`src/rtl/contador_pkg.sv`:
```
// Shared mode encodings and helpers for the
// parametrised up/down/step counter.
package contador_pkg;

  localparam logic [1:0] MODE_UP   = 2'b00;
  localparam logic [1:0] MODE_DOWN = 2'b01;
  localparam logic [1:0] MODE_STEP = 2'b10;
  localparam logic [1:0] MODE_LOAD = 2'b11;

  // All-ones value of a w-bit counter, valid up to 64 bits
  function automatic logic [63:0] max_val(
    input int unsigned w
  );
    if (w >= 64) return '1;
    return (64'd1 << w) - 64'd1;
  endfunction

endpackage

```
`src/rtl/contador_next.sv`:
```
// Next-state logic for contador_param: one WIDTH+1
// adder/subtractor plus wrap/clamp selection.
module contador_next
  import contador_pkg::*;
#(
  parameter int WIDTH    = 4,
  parameter int STEP     = 3,
  parameter int SATURATE = 0
) (
  input  logic [WIDTH-1:0] q_i,
  input  logic [1:0]       mode_i,
  input  logic             enable_i,
  input  logic [WIDTH-1:0] d_i,
  output logic [WIDTH-1:0] next_q_o,
  output logic             next_rco_o,
  output logic             next_load_o
);

  localparam logic [WIDTH-1:0] MAXV =
    WIDTH'(max_val(WIDTH));
  localparam logic [WIDTH:0] STEPW =
    (WIDTH+1)'(STEP);
  localparam logic [WIDTH:0] ONEW =
    (WIDTH+1)'(1);

  logic [WIDTH:0] addend;
  logic [WIDTH:0] sum;
  logic           sub;
  logic           carry;
  logic           is_load;

  always_comb begin
    is_load = (mode_i == MODE_LOAD);
    sub     = (mode_i == MODE_DOWN);
    addend  = (mode_i == MODE_STEP) ? STEPW : ONEW;
    // Top bit is carry when adding, borrow when subtracting
    sum     = sub ? ({1'b0, q_i} - addend)
                  : ({1'b0, q_i} + addend);
    carry   = sum[WIDTH];
  end

  always_comb begin
    next_q_o    = q_i;
    next_rco_o  = 1'b0;
    next_load_o = 1'b0;
    priority case (1'b1)
      is_load: begin
        next_q_o    = d_i;
        next_load_o = 1'b1;
      end
      !enable_i: begin
        next_q_o = q_i;
      end
      carry: begin
        next_rco_o = 1'b1;
        if (SATURATE != 0)
          next_q_o = sub ? '0 : MAXV;
        else
          next_q_o = sum[WIDTH-1:0];
      end
      default: begin
        next_q_o = sum[WIDTH-1:0];
      end
    endcase
  end

endmodule

```
`src/rtl/contador_param.sv`:
```
// Parametrised up/down/step counter with load;
// Q, rco and load are all registered.
module contador_param
  import contador_pkg::*;
#(
  parameter int WIDTH    = 4,
  parameter int STEP     = 3,
  parameter int SATURATE = 0
) (
  input  logic             clk,
  input  logic             reset,
  input  logic             enable,
  input  logic [1:0]       mode,
  input  logic [WIDTH-1:0] D,
  output logic [WIDTH-1:0] Q,
  output logic             rco,
  output logic             load
);

  if (WIDTH < 2 || STEP < 1 ||
      (WIDTH < 32 &&
       longint'(STEP) >= (longint'(1) << WIDTH)))
  begin : g_bad_param
    $fatal(1, "contador_param: illegal WIDTH/STEP");
  end

  logic [WIDTH-1:0] q_q;
  logic [WIDTH-1:0] q_d;
  logic             rco_q;
  logic             rco_d;
  logic             load_q;
  logic             load_d;

  contador_next #(
    .WIDTH    (WIDTH),
    .STEP     (STEP),
    .SATURATE (SATURATE)
  ) u_next (
    .q_i         (q_q),
    .mode_i      (mode),
    .enable_i    (enable),
    .d_i         (D),
    .next_q_o    (q_d),
    .next_rco_o  (rco_d),
    .next_load_o (load_d)
  );

  always_ff @(posedge clk or negedge reset) begin
    if (!reset) begin
      q_q    <= '0;
      rco_q  <= 1'b0;
      load_q <= 1'b0;
    end else begin
      q_q    <= q_d;
      rco_q  <= rco_d;
      load_q <= load_d;
    end
  end

  assign Q    = q_q;
  assign rco  = rco_q;
  assign load = load_q;

endmodule
```
`config.mk`:
```
export PLATFORM = asap7
export DESIGN_NAME = contador_param
export DESIGN_NICKNAME = d
export VERILOG_FILES = /design/src/rtl/contador_pkg.sv /design/src/rtl/contador_next.sv /design/src/rtl/contador_param.sv
export SDC_FILE = /design/constraint.sdc
export NUM_CORES = 1
export LEC_CHECK = 0
export BUFFER_PORTS_ARGS = -buffer_cell BUFx2_ASAP7_75t_R
export CAP_MARGIN = 15
export CORE_AREA = 1 1 5.1 5.3
export CORNER = TC
export CTS_CLUSTER_DIAMETER = 5
export DETAILED_ROUTE_END_ITERATION = 8
export DIE_AREA = 0 0 6.1 6.3
export GPL_TIMING_DRIVEN = 0
export PLACE_DENSITY_LB_ADDON = 0.1
export RECOVER_POWER = 25
export SYNTH_ARGS = -nofsm -noshare
export SYNTH_HDL_FRONTEND = slang
export SYNTH_SLANG_ARGS = --single-unit
```
`constraint.sdc`:
```
# times in ps, capacitances in fF
create_clock -name clk -period 300 [get_ports clk]
set_input_delay 60 -clock clk [delete_from_list [all_inputs] [get_ports clk]]
set_output_delay 60 -clock clk [all_outputs]
set_load 0.5 [all_outputs]
```
# After elaboration in Yosys (flattened, before gate mapping)
# Index checks and enable logic that the tools add are counted.
dict set report classes {
  reduce_logical 1
  eq_ne 3
  addsub 2
  mux 8
}
# operator count
set op_table {}
lappend op_table {{4-bit two-way mux} 2}
lappend op_table {{4-bit by 5-bit adder with 5-bit output} 1}
lappend op_table {{5-bit two-way mux} 1}
lappend op_table {{4-bit by 5-bit subtractor with 5-bit output} 1}
lappend op_table {{2-bit equality test (second input constant)} 2}
lappend op_table {{1-bit two-way mux} 4}
lappend op_table {{2-bit by 1-bit equality test with 1-bit output (second input constant)} 1}
lappend op_table {{2-bit two-way mux} 1}
lappend op_table {{2-bit nonzero test} 1}
dict set report word_totals {
  reg_bits 6
  word_cells 17
  output_inout_bits 6
}

# Logic depth before layout (Yosys ltp)
# Gate-level depths: netlist of the first run.
dict set report depth {
  word_depth 7
  ltp_mapped 7
  mapped_depth_nobuf 6
}

# Cells and area by module
# A second synthesis of the first run with hierarchy kept.
dict set report unflattened {
  cells_unflattened 59
  hier_area_um2 7.786
}
# module seq_area_each_um2 instances cells_per_inst area_each_um2
set by_module_without_submodules {}
lappend by_module_without_submodules {contador_next 0.000 1 46 5.030}
lappend by_module_without_submodules {contador_param 2.274 1 13 2.756}

# Worst setup path after synthesis of the first run
# OpenSTA, ideal clock, no wires.
dict set report synth_path {
  path_type {register to register}
  from {reg q_q[1], in the netlist Q[1]}
  to {reg q_q[2], in the netlist Q[2]}
  arrival_ps 245.8
  path_slack_ps 45.6
  setup_time_ps 8.6
  path_stages_with_launch 7
  synth_period_minus_slack_ps 254.4
  cell_sequence {DFFASRHQNx1 -> INVx1 -> FAx1 -> OR2x2 -> AND4x2 -> AOI211x1 -> AO21x2}
}
dict set report synth_between {
  elab_chain_cells 4
}
# element line
set synth_lines {}
lappend synth_lines {{start: declaration} contador_param.sv:27} ;# logic [WIDTH-1:0] q_q;
lappend synth_lines {{start signal: assignment} contador_param.sv:54} ;# q_q <= q_d;
lappend synth_lines {{4-bit by 5-bit adder with 5-bit output / 4-bit by 5-bit subtractor with 5-bit output (equally long branches)} {contador_next.sv:38, contador_next.sv:37}}
lappend synth_lines {{5-bit two-way mux (*)} contador_next.sv:37} ;# sum = sub ? ({1'b0, q_i} - addend)
lappend synth_lines {{4-bit two-way mux (*) (2 in series)} contador_next.sv:46} ;# priority case (1'b1)
# Every way passes the cells marked *; elsewhere a longest branch is shown, timed or not. The select of a mux whose other input is x is not followed.
# A chain may end at the register's enable or synchronous reset.

# Final worst setup path of the first run
# Ends and elaborated chain as after synthesis.

==> impl_metrics.csv, run 1 <==
group,metric,value,unit
routing,wl_m4,8,um
grt,grt_pass1_wl,214,um
final_layout,fin_cells,108,
pwr,total_power,101.3,uW
routing,ant_nets,0,
setup_path,endpoint_kind,"flip-flop",
clocking,clkTransAtPathRegs,12,ps
sta,finalHoldViolCount,0,
hold_path,min_path_type,"primary input to async pin",
final_layout,utilization,57.07,%
pwr,p_sw_share,36.89,%
setup_path,path_cells,"INVx1 -> FAx1 -> OR2x2 -> AND4x2 -> AOI211x1 -> AO21x2",
setup_path,crit_cells,6,
placement,port_buffers,12,
sta,worst_pin_slew,70.40,ps
run,cap_violations,0,
synthesis,yosysTopAreaCell,"DFFASRHQNx1",
final_layout,fin_area,9.360,um2
routing,m3WireLength,54,um
grt,grt_usage,4.493,%
floorplanning,placementRows,15,
synthesis,ys_types,25,
sta,whs,18.21,ps
clocking,cts_buffers,3,
grt,gr-total-overflow,0,
sta,timing.fmax,3.588,GHz
sta,slew_viol_final,0,
pwr,power_frac_comb,50.7,%
sta,max_slew_margin,78.00,%
clocking,clk_latency,35,ps
floorplanning,core,16.40,um2
placement,place_inst,105,
pwr,p_per_area,10820,nW/um2
setup_path,cpLargestDelayFamily,"flip-flops",
routing,drt_pass1_iterations,2,
routing,wl_m2,50,um
final_layout,layout-drive-gt1-share,44.87,%
sta,period_needed,278.7,ps
routing,wl_per_cell,1.148,um
sta,skew,1.386,ps
pwr,switchingPower,37.36,uW
floorplanning,start_util,43.73,%
setup_path,required,329,ps
grt,grtUsagem3,7.811,%
routing,num_vias,543,
synthesis,synth_seq_area_share,31.71,%
clocking,cts_root_buf,"BUFx2",
status,status,"finished clean",
floorplanning,die_y,6.300,um
setup_path,path_class,"flip-flop to flip-flop",
clocking,htree_levels,1,
final_layout,n_antenna_cell,0,
sta,tns,0,ps
pwr,intPower,63.91,uW
setup_path,r2r_start,"Q[1]$_DFFE_PN0P_",
routing,viasPerCell,5.028,
setup_path,r2r.worst_path.cells,6,
setup_path,slowest_delay,81,ps
clocking,cts_setup_buffers,0,
synthesis,synth_cells,58,
clocking,cts_max_path_buffers,2,
setup_path,r2r_slack,21,ps
synthesis,yosys.area.top_type_share,31.71,%
pwr,ir_drop,2.248,mV
grt,grt_max_degree,11,
setup_path,cp.arrival,307,ps
grt,m4_usage,0.8028,%
placement,pre_cts_ws,24.93,ps
clocking,cts.sinks,6,
setup_path,r2r-end,"Q[2]$_DFFE_PN0P_",
synthesis,synth_area_leaders,"DFFASRHQNx1 32%, AO21x1 6.1%, NAND2x1 6.1%",
setup_path,worstSetupStartpointType,"flip-flop",
synthesis,avgSynthCellArea,0.1237,um2
clocking,tritoncts,"done",
routing,route.detailed.drc,0,
setup_path,worst-path-buf-inv,1,
pwr,p_leak,5.846,nW
synthesis,ys_ff_latch,6,
setup_path,crit_end,"Q[2]$_DFFE_PN0P_",
pwr,clock_power_share,17.5,%
setup_path,crit_slowest_cell,"DFFASRHQNx1",
final_layout,area_growth,30.49,%
placement,dpl_cell_area,9.142,um2
sta,rsz0062_at_grt,"false",
floorplanning,die_w,6.100,um
synthesis,netlist_area,7.173,um2
floorplanning,die_area,38.43,um2
clocking,holdBufCountCts,0,
clocking,cts_resized,0,
setup_path,worstPathMaxFanout,7,
grt,grt_pass1_vias,552,
synthesis,ys.warnings.count,1,
placement,dp_hpwl,106.9,um
routing,drt_iter0_drc,10,
setup_path,critPathLaunch,"Q[1]$_DFFE_PN0P_",
placement,place.gp.congestion,0.4802,
final_layout,num-nets-final,90,
sta,setup_ws,21.30,ps
grt,grt.m2_usage,9.544,%
floorplanning,ioPinCount,15,
sta,setup_viol,0,
sta,finalCritPeriodShare,92.90,%
grt,top_usage_layer,"M2",
pwr,power_frac_seq,31.8,%
routing,wl,124,um
how the worst min path moves through the flow:
stage | slack, ps | endpoint | startpoint
after detailed placement | 57 | Q[2]$_DFFE_PN0P_ | reset
after global routing | 19 | Q[2]$_DFFE_PN0P_ | reset
after CTS | 18 | Q[2]$_DFFE_PN0P_ | reset
final | 18 | Q[2]$_DFFE_PN0P_ | reset
after floorplan | 39 | Q[0]$_DFFE_PN0P_ | reset
after global placement | 57 | Q[2]$_DFFE_PN0P_ | reset
synth_stat cells:
master	count
INVx1	9
AO221x1	1
AO31x2	1
AND2x2	2
FAx1	1
OA211x2	3
AND3x1	4
AND5x1	1
AO22x1	1
OR3x1	2
AO21x2	1
XNOR2x2	1
OA21x2	2
AOI211x1	1
OAI21x1	1
INVx2	3
AO21x1	5
BUFx3	2
TIEHIx1	1
XOR2x2	1
NAND2x1	5
BUFx6f	1
DFFASRHQNx1	6
AND4x2	1
OR2x2	2
state kept, by name, summed over array words and instances (netlist names):
register  count
Q             4
load          1
rco           1
layout by cell type, fill, tap and decap left out, drive strengths merged, types with 2 or more instances in the layout:
cell type	netlist	routed
OR3	2	2
OR2	2	2
DFFASRHQN	6	6
AND2	2	2
OA211	3	3
TIEHI	1	6
OA21	2	2
AND3	4	4
NAND2	5	5
INV	12	12
BUF	3	18
AO21	6	6
logic make-up (layout without fill, tap and decap cells):
family,Yosys count,after routing,synth area share (%)
AO/OA/AOI/OAI,16,16,26.42
XOR/XNOR,2,2,4.472
adder cells (fa/ha/maj),1,1,2.846
buffers and inverters,15,30,12.40
flip-flops,6,6,31.71
other,1,6,0.6098
AND/OR/NAND/NOR,17,17,21.54
metal layers:
layer | part of all wire, % | vias to the layer above
M6 | 0 | 0
M3 | 44 | 23
M1 | - | 225
M5 | 8.9 | 0
M4 | 6.5 | 9
M7 | 0 | -
M2 | 40 | 286
final cells by class:
class,count,area (um2)
well taps,30,0.8748
multi-input cells,36,3.966
plain buffers,3,0.3208
inverters,12,0.5686
clock buffers,3,0.2187
flip-flops and latches,6,2.274
repair buffers,12,0.8748
tie cells,6,0.2624
fillers,114,7.042
power by group through the flow:
| stage | Clock [mW] | Combinational [mW] | Sequential (mW) |
|---|---|---|---|
| CTS | 0.0178 | 0.0517 | 0.0323 |
| global placement | 0 | 0.0513 | 0.0326 |
| detailed placement | 0 | 0.0516 | 0.0326 |
| floorplan | 0 | 0.0417 | 0.0314 |
| finish | 0.0177 | 0.0513 | 0.0322 |
| global route | 0.0186 | 0.0539 | 0.0327 |
No activity file was read; power rests on OpenSTA's default activity.
==> inputs of run 2 (changes only) <==
Settings changed: CORE_AREA 1 1 5.1 5.3 to 1.2 1.2 5.3 5.5, DIE_AREA 0 0 6.1 6.3 to 0 0 6.5 6.7.
==> impl_metrics.csv, run 2 (synthesized netlist as in run 1, its figures left out) <==
group,metric,value,unit
placement,dp_hpwl,111.6,um
sta,worst_pin_slew,72.28,ps
sta,slew_viol_final,0,
floorplanning,placementRows,15,
final_layout,mostFrequentLayoutCells,"15 x BUFx2, 9 x INVx1, 6 x DFFASRHQNx1, 6 x TIEHIx1",
setup_path,critPathLaunch,"Q[1]$_DFFE_PN0P_",
clocking,cts_setup_buffers,0,
clocking,cts.sinks,6,
routing,wl_m2,49,um
clocking,cts_root_buf,"BUFx2",
sta,whs,18.58,ps
floorplanning,start_util,43.73,%
grt,grt_usage,4.073,%
final_layout,utilization,57.07,%
clocking,htree_levels,1,
sta,rsz0062_at_grt,"false",
placement,dpl_cell_area,9.142,um2
floorplanning,die_w,6.500,um
setup_path,path_class,"flip-flop to flip-flop",
grt,grt_pass1_wl,215,um
clocking,clkTransAtPathRegs,11,ps
clocking,holdBufCountCts,0,
final_layout,num-nets-final,90,
sta,tns,0,ps
setup_path,worstSetupStartpointType,"flip-flop",
floorplanning,core,16.40,um2
clocking,tritoncts,"done",
routing,drt_iter0_drc,3,
clocking,cts_max_path_buffers,2,
floorplanning,ioPinCount,15,
routing,num_vias,553,
routing,route.detailed.drc,0,
routing,wl_per_cell,1.213,um
placement,port_buffers,12,
setup_path,cp.arrival,309,ps
grt,grt_max_degree,11,
run,cap_violations,0,
final_layout,layout-drive-gt1-share,44.87,%
sta,skew,1.517,ps
setup_path,worstPathMaxFanout,7,
routing,wl_m4,11,um
routing,m3WireLength,59,um
clocking,clk_latency,35,ps
sta,finalHoldViolCount,0,
final_layout,largest_register_ffs,4,
pwr,ir_drop,3.015,mV
routing,ant_nets,0,
setup_path,endpoint_kind,"flip-flop",
clocking,cts_resized,0,
pwr,p_per_area,10840,nW/um2
routing,wl,131,um
placement,place.gp.congestion,0.4619,
setup_path,required,328,ps
final_layout,final_common_cell,"BUFx2",
sta,period_needed,281.0,ps
setup_path,r2r_start,"Q[1]$_DFFE_PN0P_",
pwr,p_leak,5.846,nW
grt,grt_pass1_vias,559,
sta,finalCritPeriodShare,93.67,%
sta,setup_viol,0,
status,status,"finished clean",
routing,drt_pass1_iterations,2,
final_layout,fin_area,9.360,um2
floorplanning,die_area,43.55,um2
sta,timing.fmax,3.559,GHz
routing,viasPerCell,5.120,
hold_path,min_path_type,"primary input to async pin",
final_layout,area_growth,30.49,%
grt,gr-total-overflow,0,
sta,max_slew_margin,77.41,%
routing,top_layer_used,"M5",
floorplanning,die_y,6.700,um
final_layout,n_antenna_cell,0,
clocking,cts_buffers,3,
[run 2: critical path, stage by stage (launching register included)]
cell and delay (ps):
DFFASRHQNx1 81, INVx1 31, FAx1 49, OR2x2 36, AND4x2 36, AOI211x1 11
AO21x2 28
[run 2: report_power, final]
group          leakage, nW  internal, mW  total, mW  switching, mW
combinational         4.62        0.0281     0.0516         0.0235
clock                0.205        0.0101     0.0175        0.00742
sequential            1.03        0.0257     0.0323        0.00658
total                 5.85        0.0639      0.101         0.0375
[run 2: per-stage QoR]
| step | setup slack (ps) | std cells | power [mW] |
|---|---|---|---|
| after floorplan | 45.61 | 63 | 0.07313 |
| after global placement | 25.10 | 105 | 0.08397 |
| after detailed placement | 21.56 | 105 | 0.08453 |
| after CTS | 19.18 | 108 | 0.1020 |
| after global routing | 4.054 | 108 | 0.1064 |
| final | 19.00 | 108 | 0.1014 |
[run 2: layout make-up]
cell class | instances | area (um2)
repair buffers | 12 | 0.8748
fillers | 100 | 7.042
well taps | 30 | 0.8748
plain buffers | 3 | 0.3208
clock buffers | 3 | 0.2187
tie cells | 6 | 0.2624
inverters | 12 | 0.5686
multi-input cells | 36 | 3.966
flip-flops and latches | 6 | 2.274
[run 2: worst paths after layout]
check | depth (start not counted) | to | slack [ps]
setup / recovery | 6 | Q[2]$_DFFE_PN0P_ | 19
min in group clk | 2 | Q[1]$_DFFE_PN0P_ | 47
hold reg to reg | 2 | rco$_DFF_PN0_ | 101
setup reg to reg | 6 | Q[2]$_DFFE_PN0P_ | 19
max in group asynchronous | 1 | Q[3]$_DFFE_PN0P_ | 268
hold / removal | 1 | Q[1]$_DFFE_PN0P_ | 19
[run 2: layer usage]
metal / global-route usage (%) / vias up
M1: - / 225
M2: 7.580 / 293
M3: 8.003 / 25
M4: 1.067 / 10
M5: 3.498 / 0
M6: 0 / 0
M7: 0 / -
==> inputs of run 3 (changes only) <==
Settings changed: CTS_BUF_LIST set to BUFx4_ASAP7_75t_R BUFx8_ASAP7_75t_R.
==> impl_metrics.csv, run 3 (synthesized netlist as in run 1, its figures left out) <==
group,metric,value,unit
pwr,intPower,71.58,uW
pwr,p_sw_share,34.45,%
final_layout,area_growth,31.71,%
setup_path,worstSetupStartpointType,"flip-flop",
pwr,p_per_area,11560,nW/um2
clocking,cts_buffers,3,
sta,rsz0062_at_grt,"false",
sta,timing.fmax,3.548,GHz
sta,setup_viol,0,
sta,max_slew_margin,77.15,%
final_layout,num-nets-final,90,
clocking,clk_latency,44,ps
placement,place.gp.congestion,0.4619,
setup_path,worstPathMaxFanout,7,
routing,viasPerCell,5.120,
sta,finalHoldViolCount,0,
setup_path,path_cells,"INVx1 -> FAx1 -> OR2x2 -> AND4x2 -> AOI211x1 -> AO21x2",
routing,wl_m4,10,um
routing,drt_pass1_iterations,2,
routing,drt_iter0_drc,4,
pwr,power_frac_comb,47.3,%
final_layout,fin_area,9.448,um2
clocking,cts_resized,0,
sta,finalCritPeriodShare,93.95,%
sta,worst_pin_slew,73.13,ps
hold_path,min_path_type,"primary input to async pin",
routing,wl_per_cell,1.222,um
setup_path,r2r-end,"Q[2]$_DFFE_PN0P_",
grt,gr-total-overflow,0,
setup_path,crit_slowest_cell,"DFFASRHQNx1",
clocking,tritoncts,"done",
routing,wl_m2,50,um
setup_path,path_class,"flip-flop to flip-flop",
floorplanning,die_w,6.500,um
grt,grt_usage,4.141,%
routing,m3WireLength,59,um
final_layout,mostFrequentLayoutCells,"12 x BUFx2, 9 x INVx1, 6 x DFFASRHQNx1, 6 x TIEHIx1",
final_layout,layout-drive-gt1-share,44.87,%
sta,slew_viol_final,0,
pwr,p_leak,6.000,nW
routing,ant_nets,0,
final_layout,n_antenna_cell,0,
clocking,cts.sinks,6,
floorplanning,placementRows,15,
pwr,clock_power_share,23.1,%
grt,grt_max_degree,11,
clocking,cts_root_buf,"BUFx4",
setup_path,r2r.worst_path.cells,6,
final_layout,final_common_cell,"BUFx2",
final_layout,num-fill-cells,100,
final_layout,largest_register_ffs,4,
final_layout,utilization,57.60,%
final_layout,regArea,2.274,um2
setup_path,r2r_start,"Q[1]$_DFFE_PN0P_",
setup_path,crit_end,"Q[2]$_DFFE_PN0P_",
setup_path,slowest_delay,81,ps
clocking,cts_max_path_buffers,2,
routing,num_vias,553,
pwr,ir_drop,3.095,mV
setup_path,critPathLaunch,"Q[1]$_DFFE_PN0P_",
floorplanning,core,16.40,um2
grt,grt_pass1_wl,217,um
setup_path,required,338,ps
setup_path,endpoint_kind,"flip-flop",
placement,dpl_cell_area,9.142,um2
clocking,cts_setup_buffers,0,
final_layout,multi_input_area,3.966,um2
grt,grt_pass1_vias,564,
setup_path,cp.arrival,320,ps
pwr,switchingPower,37.63,uW
pwr,total_power,109.2,uW
sta,tns,0,ps
setup_path,r2r_slack,18,ps
clocking,htree_levels,1,
run,cap_violations,0,
sta,skew,0.9261,ps
status,status,"finished clean",
routing,wl,132,um
clocking,holdBufCountCts,0,
placement,dp_hpwl,111.6,um
floorplanning,die_area,43.55,um2
pwr,power_frac_seq,29.7,%
sta,period_needed,281.9,ps
routing,route.detailed.drc,0,
placement,port_buffers,12,
floorplanning,die_y,6.700,um
floorplanning,ioPinCount,15,
floorplanning,start_util,43.73,%
clocking,clkTransAtPathRegs,11,ps
-- run 3: cell count changes in the layout (fill, tap and decap cells not counted) --
cell   delta
BUFx2     -3
BUFx4     +3
-- run 3: metal layers --
| metal | global-route usage (%) | up-vias | share of wire, % |
|---|---|---|---|
| M3 | 8.003 | 24 | 45 |
| M4 | 1.358 | 12 | 7.6 |
| M6 | 0 | 0 | 0 |
| M5 | 3.498 | 0 | 8.3 |
| M7 | 0 | - | 0 |
| M1 | - | 225 | - |
| M2 | 7.666 | 292 | 38 |
-- run 3: final cells by class --
cell class	instances	share of cell area [%]
multi-input cells	36	41.98
flip-flops and latches	6	24.07
repair buffers	12	9.259
well taps	30	9.259
inverters	12	6.019
plain buffers	3	3.395
clock buffers	3	3.241
tie cells	6	2.778
-- run 3: power by group through the flow --
stage	sequential, mW	clock, mW	combinational [mW]
global placement	0.0326	0	0.0514
CTS	0.0324	0.0255	0.0519
global route	0.0330	0.0268	0.0547
finish	0.0324	0.0252	0.0516
floorplan	0.0314	0	0.0417
detailed placement	0.0327	0	0.0518
-- run 3: worst min path at each step --
stage	from	to	depth (start not counted)
2_1_floorplan	reset	Q[0]$_DFFE_PN0P_	0
3_3_place_gp	reset	Q[2]$_DFFE_PN0P_	1
3_5_place_dp	reset	Q[2]$_DFFE_PN0P_	1
4_1_cts	reset	Q[2]$_DFFE_PN0P_	1
5_1_grt	reset	Q[2]$_DFFE_PN0P_	1
6_report	reset	Q[2]$_DFFE_PN0P_	1
-- run 3: metrics by stage --
step	hold slack (ps)	worst slack, ps	cells
floorplan	38.84	45.61	63
global placement	57.13	25.10	105
detailed placement	57.05	21.56	105
CTS	9.589	20.15	108
global route	9.591	5.419	108
finish	9.369	18.15	108
-- run 3: critical path: cells and delay by family, from the launching register on --
family,cells,cell delay (ps)
AO/OA/AOI/OAI,2,39
adder cells (fa/ha/maj),1,49
buffers and inverters,1,32
flip-flops,1,81
AND/OR/NAND/NOR,2,72
